<file path="src/rtl/mips_mc_ctrl_pkg.sv">
// Shared opcode, state, ALU-op and PC-select encodings for the multi-cycle MIPS controller.
package mips_mc_ctrl_pkg;

    localparam logic [5:0] OP_R_FORM = 6'h00,
                           OP_J      = 6'h02,
                           OP_BEQ    = 6'h04,
                           OP_ADDI   = 6'h08,
                           OP_LW     = 6'h23,
                           OP_SW     = 6'h2B;

    typedef enum logic [2:0] {
        FETCH  = 3'd0,
        DECODE = 3'd1,
        EXEC   = 3'd2,
        MEM    = 3'd3,
        WB     = 3'd4
    } state_t;

    localparam logic [1:0] ALU_ADD   = 2'd0,
                           ALU_SUB   = 2'd1,
                           ALU_FUNCT = 2'd2;

    localparam logic [1:0] PC_INC    = 2'd0,
                           PC_BRANCH = 2'd1,
                           PC_JUMP   = 2'd2;

    typedef struct packed {
        logic is_r;
        logic is_lw;
        logic is_sw;
        logic is_beq;
        logic is_j;
        logic is_addi;
        logic illegal;
    } dec_t;

endpackage

</file>
<file path="src/rtl/mips_mc_ctrl_if.sv">
// Controller-to-datapath/memory bundle; master is the controller side.
interface mips_mc_ctrl_if #(parameter int unsigned CNT_W = 32);

    logic [31:0]      Ins;
    logic             zero;
    logic             imem_ack;
    logic             dmem_ack;
    logic             imem_req;
    logic             dmem_req;
    logic             dmem_we;
    logic             pc_we;
    logic [1:0]       pc_sel;
    logic             ir_we;
    logic             alu_src;
    logic [1:0]       alu_op;
    logic             reg_we;
    logic             reg_dst;
    logic             wb_sel;
    logic             ill_op;
    logic [2:0]       state;
    logic [CNT_W-1:0] icount;

    modport master (
        input  Ins, zero, imem_ack, dmem_ack,
        output imem_req, dmem_req, dmem_we, pc_we, pc_sel, ir_we,
               alu_src, alu_op, reg_we, reg_dst, wb_sel, ill_op, state, icount
    );

    modport slave (
        output Ins, zero, imem_ack, dmem_ack,
        input  imem_req, dmem_req, dmem_we, pc_we, pc_sel, ir_we,
               alu_src, alu_op, reg_we, reg_dst, wb_sel, ill_op, state, icount
    );

endinterface

</file>
<file path="src/rtl/mips_mc_decode.sv">
// Combinational opcode classifier; anything outside the supported set is flagged illegal.
module mips_mc_decode
    import mips_mc_ctrl_pkg::*;
(
    input  logic [5:0] op,
    output dec_t       dec
);

    always_comb begin
        dec = '0;
        case (op)
            OP_R_FORM: dec.is_r    = 1'b1;
            OP_J:      dec.is_j    = 1'b1;
            OP_BEQ:    dec.is_beq  = 1'b1;
            OP_ADDI:   dec.is_addi = 1'b1;
            OP_LW:     dec.is_lw   = 1'b1;
            OP_SW:     dec.is_sw   = 1'b1;
            default:   dec.illegal = 1'b1;
        endcase
    end

endmodule

</file>
<file path="src/rtl/mips_mc_ctrl.sv">
// Multi-cycle control FSM (IF/ID/EX/MEM/WB) with memory handshakes and a retired-instruction counter.
module mips_mc_ctrl
    import mips_mc_ctrl_pkg::*;
#(
    parameter int unsigned CNT_W = 32
) (
    input  logic          CLK,
    input  logic          RST,
    mips_mc_ctrl_if.master bus
);

    state_t           st;
    dec_t             dec;
    logic [CNT_W-1:0] cnt;

    mips_mc_decode u_decode (
        .op  (bus.Ins[31:26]),
        .dec (dec)
    );

    always_ff @(posedge CLK) begin
        if (RST) begin
            st  <= FETCH;
            cnt <= '0;
        end else begin
            case (st)
                FETCH:  if (bus.imem_ack) st <= DECODE;
                DECODE: st <= EXEC;
                EXEC: begin
                    if (dec.is_r || dec.is_addi) begin
                        st <= WB;
                    end else if (dec.is_lw || dec.is_sw) begin
                        st <= MEM;
                    end else begin
                        st <= FETCH;
                        if (dec.is_beq || dec.is_j) cnt <= cnt + CNT_W'(1);
                    end
                end
                MEM: begin
                    if (bus.dmem_ack) begin
                        if (dec.is_sw) begin
                            st  <= FETCH;
                            cnt <= cnt + CNT_W'(1);
                        end else begin
                            st <= WB;
                        end
                    end
                end
                WB: begin
                    st  <= FETCH;
                    cnt <= cnt + CNT_W'(1);
                end
                default: st <= FETCH;
            endcase
        end
    end

    // Strobes depend on same-cycle acks and zero, so they stay combinational; RST masks them all.
    always_comb begin
        bus.imem_req = 1'b0;
        bus.dmem_req = 1'b0;
        bus.dmem_we  = 1'b0;
        bus.pc_we    = 1'b0;
        bus.pc_sel   = PC_INC;
        bus.ir_we    = 1'b0;
        bus.alu_src  = 1'b0;
        bus.alu_op   = ALU_ADD;
        bus.reg_we   = 1'b0;
        bus.reg_dst  = 1'b0;
        bus.wb_sel   = 1'b0;
        bus.ill_op   = 1'b0;
        if (!RST) begin
            case (st)
                FETCH: begin
                    bus.imem_req = 1'b1;
                    if (bus.imem_ack) begin
                        bus.ir_we = 1'b1;
                        bus.pc_we = 1'b1;
                    end
                end
                EXEC: begin
                    bus.alu_src = dec.is_lw || dec.is_sw || dec.is_addi;
                    if (dec.is_r)        bus.alu_op = ALU_FUNCT;
                    else if (dec.is_beq) bus.alu_op = ALU_SUB;
                    if (dec.is_beq) begin
                        bus.pc_we  = bus.zero;
                        bus.pc_sel = PC_BRANCH;
                    end
                    if (dec.is_j) begin
                        bus.pc_we  = 1'b1;
                        bus.pc_sel = PC_JUMP;
                    end
                    bus.ill_op = dec.illegal;
                end
                MEM: begin
                    bus.dmem_req = 1'b1;
                    bus.dmem_we  = dec.is_sw;
                    bus.alu_src  = 1'b1;
                end
                WB: begin
                    bus.reg_we  = 1'b1;
                    bus.reg_dst = dec.is_r;
                    bus.wb_sel  = dec.is_lw;
                end
                default: ;
            endcase
        end
    end

    assign bus.state  = st;
    assign bus.icount = cnt;

endmodule

</file>
<file path="src/flat_wrapper.sv">
// flat-port wrapper written by rule: the top's interface ports become plain ports
module mips_mc_ctrl_flat import mips_mc_ctrl_pkg::*;
#(
    parameter int unsigned CNT_W = 32
)
  (CLK, RST, bus_Ins, bus_zero, bus_imem_ack, bus_dmem_ack, bus_imem_req, bus_dmem_req, bus_dmem_we, bus_pc_we, bus_pc_sel, bus_ir_we, bus_alu_src, bus_alu_op, bus_reg_we, bus_reg_dst, bus_wb_sel, bus_ill_op, bus_state, bus_icount);
  mips_mc_ctrl_if #(.CNT_W(CNT_W)) bus_i ();
  input  logic CLK;
  input  logic RST;
  input wire logic [$bits(bus_i.Ins)-1:0] bus_Ins;
  input wire logic [$bits(bus_i.zero)-1:0] bus_zero;
  input wire logic [$bits(bus_i.imem_ack)-1:0] bus_imem_ack;
  input wire logic [$bits(bus_i.dmem_ack)-1:0] bus_dmem_ack;
  output wire logic [$bits(bus_i.imem_req)-1:0] bus_imem_req;
  output wire logic [$bits(bus_i.dmem_req)-1:0] bus_dmem_req;
  output wire logic [$bits(bus_i.dmem_we)-1:0] bus_dmem_we;
  output wire logic [$bits(bus_i.pc_we)-1:0] bus_pc_we;
  output wire logic [$bits(bus_i.pc_sel)-1:0] bus_pc_sel;
  output wire logic [$bits(bus_i.ir_we)-1:0] bus_ir_we;
  output wire logic [$bits(bus_i.alu_src)-1:0] bus_alu_src;
  output wire logic [$bits(bus_i.alu_op)-1:0] bus_alu_op;
  output wire logic [$bits(bus_i.reg_we)-1:0] bus_reg_we;
  output wire logic [$bits(bus_i.reg_dst)-1:0] bus_reg_dst;
  output wire logic [$bits(bus_i.wb_sel)-1:0] bus_wb_sel;
  output wire logic [$bits(bus_i.ill_op)-1:0] bus_ill_op;
  output wire logic [$bits(bus_i.state)-1:0] bus_state;
  output wire logic [$bits(bus_i.icount)-1:0] bus_icount;
  assign bus_i.Ins = bus_Ins;
  assign bus_i.zero = bus_zero;
  assign bus_i.imem_ack = bus_imem_ack;
  assign bus_i.dmem_ack = bus_dmem_ack;
  assign bus_imem_req = bus_i.imem_req;
  assign bus_dmem_req = bus_i.dmem_req;
  assign bus_dmem_we = bus_i.dmem_we;
  assign bus_pc_we = bus_i.pc_we;
  assign bus_pc_sel = bus_i.pc_sel;
  assign bus_ir_we = bus_i.ir_we;
  assign bus_alu_src = bus_i.alu_src;
  assign bus_alu_op = bus_i.alu_op;
  assign bus_reg_we = bus_i.reg_we;
  assign bus_reg_dst = bus_i.reg_dst;
  assign bus_wb_sel = bus_i.wb_sel;
  assign bus_ill_op = bus_i.ill_op;
  assign bus_state = bus_i.state;
  assign bus_icount = bus_i.icount;
  mips_mc_ctrl #(.CNT_W(CNT_W)) u_core (.CLK(CLK), .RST(RST), .bus(bus_i));
endmodule
</file>
<file path="config.mk">
export PLATFORM = asap7
export DESIGN_NAME = mips_mc_ctrl_flat
export DESIGN_NICKNAME = d
export VERILOG_FILES = /design/src/rtl/mips_mc_ctrl_pkg.sv /design/src/rtl/mips_mc_ctrl_if.sv /design/src/rtl/mips_mc_decode.sv /design/src/rtl/mips_mc_ctrl.sv /design/src/flat_wrapper.sv
export SDC_FILE = /design/constraint.sdc
export NUM_CORES = 1
export LEC_CHECK = 0
export BUFFER_PORTS_ARGS = -buffer_cell BUFx2_ASAP7_75t_R
export CAP_MARGIN = 0
export CORE_MARGIN = 2
export CORE_UTILIZATION = 45
export CORNER = TC
export CTS_CLUSTER_SIZE = 24
export DETAILED_ROUTE_END_ITERATION = 6
export MAX_ROUTING_LAYER = M5
export PLACE_DENSITY_LB_ADDON = 0.25
export SYNTH_ARGS = -nofsm -noshare
export SYNTH_HDL_FRONTEND = slang
export SYNTH_SLANG_ARGS = --single-unit
</file>
<file path="constraint.sdc">
# times in ps, capacitances in fF
create_clock -name CLK -period 470 [get_ports CLK]
set_input_delay 23.5 -clock CLK [delete_from_list [all_inputs] [get_ports CLK]]
set_output_delay 23.5 -clock CLK [all_outputs]
set_load 5 [all_outputs]
</file>
==> results of run 1 <==
[critical path: cells and delay by family, from the launching register on]
family / cells / cell delay [ps]
AOI/OAI and AO/OA: 1 / 13
and+or+nand+nor: 5 / 283
DFF: 1 / 73
[cells by family after synthesis]
group | synth area share
buffers and inverters | 0.104
AO/OA/AOI/OAI | 0.143
flip-flops | 0.339
XOR/XNOR | 0.0431
AND/OR/NAND/NOR | 0.371
[layer usage]
layer	routed length (µm)	vias to the layer above	GRT usage	share of wire
M6	0	0	-	0
M7	0	-	-	0
M5	43	0	0.0232	0.068
M2	232	1242	0.0996	0.37
M3	292	118	0.102	0.46
M4	66	48	0.0287	0.10
M1	-	990	-	-
[state kept, by name (all words and copies together) (netlist names)]
name               count
u_core.bus.icount     32
u_core.bus.state       3
[power breakdown]
part	leakage, nW	internal (mW)	switching, mW
Combinational	25.6	0.00565	0.00913
Clock	0.784	0.0238	0.0290
Sequential	7.66	0.0879	0.000498
[cells in the final DEF, fill, tap and decap left out]
cell                  instances
XNOR2x1_ASAP7_75t_R           1
INVx1_ASAP7_75t_R            43
NOR2x1_ASAP7_75t_R            9
OAI21x1_ASAP7_75t_R          20
NOR3x1_ASAP7_75t_R            2
OA211x2_ASAP7_75t_R           6
AND4x1_ASAP7_75t_R            2
BUFx10_ASAP7_75t_R            1
AOI21x1_ASAP7_75t_R           5
AND2x2_ASAP7_75t_R           11
BUFx2_ASAP7_75t_R            67
AND5x1_ASAP7_75t_R            2
BUFx3_ASAP7_75t_R             2
AO21x1_ASAP7_75t_R            3
OR5x1_ASAP7_75t_R            11
OR2x2_ASAP7_75t_R            10
OR4x1_ASAP7_75t_R            20
DFFHQNx1_ASAP7_75t_R         35
AND3x1_ASAP7_75t_R           17
OA21x2_ASAP7_75t_R            4
NAND2x1_ASAP7_75t_R           8
XNOR2x2_ASAP7_75t_R           7
OR3x1_ASAP7_75t_R            26
[what timing repair did]
action / in CTS / in global routing
endpoints found under the hold margin: 4 / 0
hold buffers: 1 / 0
setup endpoints to repair: 0 / 0
[area by class of cell]
type | instances | area [µm²]
timing repair buffer | 62 | 4.55
clock buffer | 8 | 0.714
inverter | 43 | 1.88
sequential | 35 | 10.2
fill | 399 | 27.6
tap | 58 | 1.69
multi-input combinational | 164 | 16.8
[through the flow]
stage | setup WS, ps | instance area, µm² | hold WS [ps] | std cells
after floorplan | 115 | 30.1 | 46.6 | 257
after global placement | 91.0 | 35.0 | 58.4 | 361
after detailed placement | 89.2 | 35.0 | 58.9 | 361
after CTS | 85.5 | 35.8 | 6.62 | 370
after global routing | 77.8 | 35.8 | 6.88 | 370
final | 83.8 | 35.8 | 8.10 | 370
[worst paths after layout]
| path | startpoint | end | cells past startpoint |
|---|---|---|---|
| hold / removal | bus_imem_ack | u_core.bus.state[0] | 3 |
| setup reg to reg | u_core.bus.icount[10] | u_core.bus.icount[30] | 6 |
| hold reg to reg | u_core.bus.icount[7] | u_core.bus.icount[7] | 1 |
| setup / recovery | u_core.bus.icount[10] | u_core.bus.icount[30] | 6 |
==> implementation parameters, run 1 <==
Parameter                              Value

Synth
  Area contributors post-synth ... DFFHQNx1_ASAP7_75t_R (34%), OAI21x1_ASAP7_75t_R (7.8%), OR3x1_ASAP7_75t_R (7.6%)
  Portion of the post-synthesis area used by sequential elements ... 0.339
  Synthesized cell area ... between 30 and 40 µm²
  Async set-or-reset flop fraction in the synthesized netlist ... 0
  Most numerous cell in the Yosys netlist ... INVx1_ASAP7_75t_R
  Area share of the largest cell type after synthesis ... 0.339
  Synth Register Bits ... 35
  Cell count after synthesis ... between 200 and 300
  Synthesized area per cell ... ~0.12 µm²
  Synth unique cells ... 23
  Post-synthesis net count ... about 290
  Leading area contributor after synthesis ... DFFHQNx1_ASAP7_75t_R
  List of most frequent post-synthesis cells ... INVx1_ASAP7_75t_R (43), DFFHQNx1_ASAP7_75t_R (35), OR3x1_ASAP7_75t_R (26), OAI21x1_ASAP7_75t_R (20), OR4x1_ASAP7_75t_R (20)
  Number of warnings issued by yosys ... 1
  Predominant post-synthesis flop cell ... DFFHQNx1_ASAP7_75t_R

Clock tree
  Number of setup buffers added after CTS ... 0
  Clock Path Buffers ... 2
  Resized Gates After CTS ... 0
  Number of clock buffers inserted by TritonCTS ... 5
  CTS tree ... done
  Clock-pin transition on the worst setup and hold timing paths ... around 33 ps
  H-tree depth ... 2
  Root Driver ... BUFx2_ASAP7_75t_R
  Number of clock sinks ... 35
  Skew-Pair Late Insertion Delay ... 52 ps

Detailed routing
  Final Routed Wirelength ... approximately 630 µm
  Detailed-route via count ... 2,398
  Number of violations reported at the end of detailed-routing iteration 0 ... 49
  First-pass detailed-route iteration total ... 2
  Mean routed wirelength per cell ... 1.71 µm
  Antenna violation net count after detailed routing ... 0
  Residual DRC ... 0
  Vias per cell ... 6.48

Hold path
  Kind of path behind the tightest hold check ... in -> reg

Critical path
  Worst path arrival time ... roughly 420 ps
  CP Cell Sequence ... OR5x1 > OR5x1 > OR3x1 > OR4x1 > OR3x1 > AOI21x1
  Kind of start point of the critical path ... register
  Critical Path Fanout Max ... 9
  Longest individual stage delay on the worst path ... between 70 and 80 ps
  Cell type of the slowest stage on the worst timing path ... DFFHQNx1_ASAP7_75t_R
  Register-to-register path setup slack ... ~84 ps
  Sort of element at the end of the critical path ... register
  Critical Setup Path Class ... reg -> reg
  Required @ worst endpoint ... 507 ps

Die
  Number of cell rows ... 29
  Initial core utilization ... 0.474
  Y dimension of the die ... about 12 µm
  DIE AREA ... roughly 150 µm²
  Core Region ... 63.4 µm²
  Top-level I/O count ... 86
  Die boundary width ... 12.2 µm

Placement
  Detailed Place HPWL ... between 500 and 600 µm
  Port Buffer Count ... slightly below 60
  GPL Wtd Cong ... slightly below 0.6

Flow run
  Max capacitance violation total ... 0

Power
  Highest ir drop seen on vdd ... roughly 1300 µV
  Final Total Pwr ... about 160 µW
  Power density normalized to cell area ... roughly 4400 nW/µm²
  Static leakage ... about 34 nW

Outcome
  Outcome ... completed

GRT
  Overall global routing resource usage ... 0.0674
  Overall overflow remaining after global route ... 0
  Largest net degree at the start of global routing ... 27
  Vias in the first global route ... about 2,300
  Global-route wire length before repair ... around 1000 µm

Timing
  Max-slew violations ... 0
  Slew at the pin with the worst max-slew slack ... 156 ps
  Period Utilization, post-route ... 0.822
  Number of setup violations in the final report ... 0
  Sum of negative setup slack ... 0 ps
  Final Critical Period ... between 300 and 400 ps
  Final Hold Viols ... 0
  Worst-case clock skew ... around 5.4 ps
  Fmax achieved ... roughly 2600 MHz
  Setup repair after global routing missed its margin ... false
  Normalized max-slew margin ... 0.513

Final layout
  Fin nets ... 348
  Syn-to-layout area delta ... 19.0%
  Final core occ ... 0.564
  Antenna Cells ... 0
  Fraction of layout cells with a size suffix above 1 ... 0.346
Note: power is estimated with default switching activity, not from simulation.
==> run 2: changes to the inputs <==
clock period = 350 ps   (was 470 ps; I/O delays follow)
==> implementation parameters, run 2 (synthesis results as in run 1) <==
Parameter                              Value

Critical path
  Cell type of the slowest stage on the worst timing path ... OR4x2_ASAP7_75t_R
  Critical Setup Path Class ... reg -> reg
  Longest individual stage delay on the worst path ... 62 ps
  Startpoint of the lowest-slack register-to-register path ... u_core.bus.icount[3]
  Capturing point of the worst reg2reg path ... u_core.bus.icount[30]
  Kind of start point of the critical path ... register
  Length in cells of the worst reg-to-reg path ... 6
  CP Cell Sequence ... OR5x1 > OR4x2 > OR3x2 > OR4x1 > OR3x1 > AOI21x1
  Critical path buffer and inverter count ... 0
  Sort of element at the end of the critical path ... register
  Required @ worst endpoint ... 388 ps
  Critical Path Fanout Max ... 8
  Worst path arrival time ... roughly 370 ps
  Register-to-register path setup slack ... about 13 ps
  Cell type group with the largest total delay on the critical path ... simple AND/OR/NAND/NOR gates

Die
  Y dimension of the die ... 12.2 µm
  Number of cell rows ... 29
  Initial core utilization ... 0.474
  Die boundary width ... ~12 µm
  Top-level I/O count ... 86
  Core Region ... 63.4 µm²
  DIE AREA ... 148 µm²

Timing
  Slew at the pin with the worst max-slew slack ... 109 ps
  Normalized max-slew margin ... 0.661
  Worst-case clock skew ... about 4.8 ps
  Sum of negative setup slack ... 0 ps
  Fmax achieved ... a little under 3000 MHz
  Final Critical Period ... about 340 ps
  Worst hold slack after final layout ... 1.79 ps
  Max-slew violations ... 0
  Final Hold Viols ... 0
  Period Utilization, post-route ... 0.962
  Setup repair after global routing missed its margin ... false
  Number of setup violations in the final report ... 0

Power
  Clock power share ... 0.338
  Cell-internal power ... roughly 160 µW
  Highest ir drop seen on vdd ... 1680 µV
  Total net switching power ... slightly above 50 µW
  Power density normalized to cell area ... approximately 5600 nW/µm²
  Part of the power in registers ... 0.565
  Switching Fraction ... 0.247
  Static leakage ... 37.7 nW
  Combinational share of power ... 0.098

Final layout
  Final non-filler cell total ... 387
  Fin area ... 37.3 µm²
  Filler instances ... a little under 400
  Fraction of layout cells with a size suffix above 1 ... 0.392
  Syn-to-layout area delta ... 24.1%
  Multi-input combinational cell area ... approximately 17 µm²
  Flip-flop count of the largest register, all copies and words added ... 32
  Most common library cell in the layout ignoring fill and taps ... BUFx2_ASAP7_75t_R
  Seq. cell area ... 10.2 µm²
  Final core occ ... 0.589
  Fin nets ... around 370
  Antenna Cells ... 0
  Highest-count cells in the layout ignoring fill and taps ... BUFx2_ASAP7_75t_R (67), INVx1_ASAP7_75t_R (41), DFFHQNx1_ASAP7_75t_R (35)

Clock tree
  Clock Path Buffers ... 2
  Skew-Pair Late Insertion Delay ... a little over 50 ps
  Number of clock buffers inserted by TritonCTS ... 5
  Number of clock sinks ... 35
  Root Driver ... BUFx2_ASAP7_75t_R
  CTS tree ... done
  Clock-pin transition on the worst setup and hold timing paths ... roughly 31 ps
  H-tree depth ... 2

Flow run
  Max capacitance violation total ... 0

GRT
  Overall overflow remaining after global route ... 0
  Global-route wire length before repair ... 1060 µm
  Vias in the first global route ... 2,360
  Largest net degree at the start of global routing ... 27
  Overall global routing resource usage ... 0.0698

Placement
  Placed instance area ... between 30 and 40 µm²
  Port Buffer Count ... ~60
  GPL Wtd Cong ... between 0.5 and 0.6
  Placed Instances ... about 380
  Detailed Place HPWL ... between 500 and 600 µm

Detailed routing
  Final Routed Wirelength ... 663 µm
  First-pass detailed-route iteration total ... 3
  Number of violations reported at the end of detailed-routing iteration 0 ... 36
  Detailed-route via count ... 2,532
  Residual DRC ... 0
  Mean routed wirelength per cell ... 1.71 µm
  Antenna violation net count after detailed routing ... 0
  Vias per cell ... roughly 6.5

Hold path
  Kind of path behind the tightest hold check ... in -> reg
  Startpoint of the lowest-slack hold path ... bus_imem_ack
  Number of cells on the worst hold path ... 3
  Hold-critical path endpoint ... u_core.bus.state[0]

Outcome
  Outcome ... completed
run 2: final cells by class:
| type | count | area share |
|---|---|---|
| Tap cell | 58 | 0.0453 |
| Timing Repair Buffer | 79 | 0.162 |
| Clock buffer | 8 | 0.0191 |
| Multi-Input combinational cell | 164 | 0.449 |
| Sequential cell | 35 | 0.273 |
| Inverter | 43 | 0.0512 |
run 2: worst max-delay path by stage:
stage | end | depth (start not counted) | start | slack, ps
finish | u_core.bus.icount[30] | 6 | u_core.bus.icount[3] | 13
global route | u_core.bus.icount[30] | 6 | u_core.bus.icount[4] | 2
CTS | bus_pc_we | 7 | u_core.bus.state[2] | 2
detailed placement | u_core.bus.icount[31] | 6 | u_core.bus.icount[3] | 8
global placement | u_core.bus.icount[25] | 6 | u_core.bus.icount[4] | 11
floorplan | u_core.bus.icount[30] | 8 | u_core.bus.icount[10] | -4
run 2: power groups by stage:
stage | clock [mW] | sequential (mW) | combinational [mW]
6_report | 0.0709 | 0.119 | 0.0205
4_1_cts | 0.0712 | 0.118 | 0.0205
3_5_place_dp | 0 | 0.124 | 0.0203
5_1_grt | 0.0741 | 0.119 | 0.0215
3_3_place_gp | 0 | 0.124 | 0.0202
2_1_floorplan | 0 | 0.124 | 0.0144
run 2: tightest hold or removal path: cells and delay by family:
family | cells | cell delay, ps
and+or+nand+nor | 1 | 15
buffers and inverters | 1 | 16
AOI/OAI and AO/OA | 1 | 22
run 2: metal layers:
metal  global-route usage  vias to the layer above  routed length [µm]
M7                      -                        -                   0
M4                 0.0276                       45                  63
M1                      -                     1024                   -
M2                  0.101                     1327                 233
M5                 0.0188                        0                  38
M3                  0.113                      136                 328
M6                      -                        0                   0
run 2: what timing repair did:
item,in CTS,in global routing
hold buffers,1,0
setup buffers,0,2
resized for setup,0,4
setup endpoints to repair,0,5
endpoints found under the hold margin,4,0
run 2: stage by stage:
stage | worst slack (ps) | total power [mW]
floorplan | -4.06 | 0.138
global placement | 11.0 | 0.144
detailed placement | 8.14 | 0.144
CTS | 1.71 | 0.210
global route | 1.96 | 0.214
finish | 13.4 | 0.210
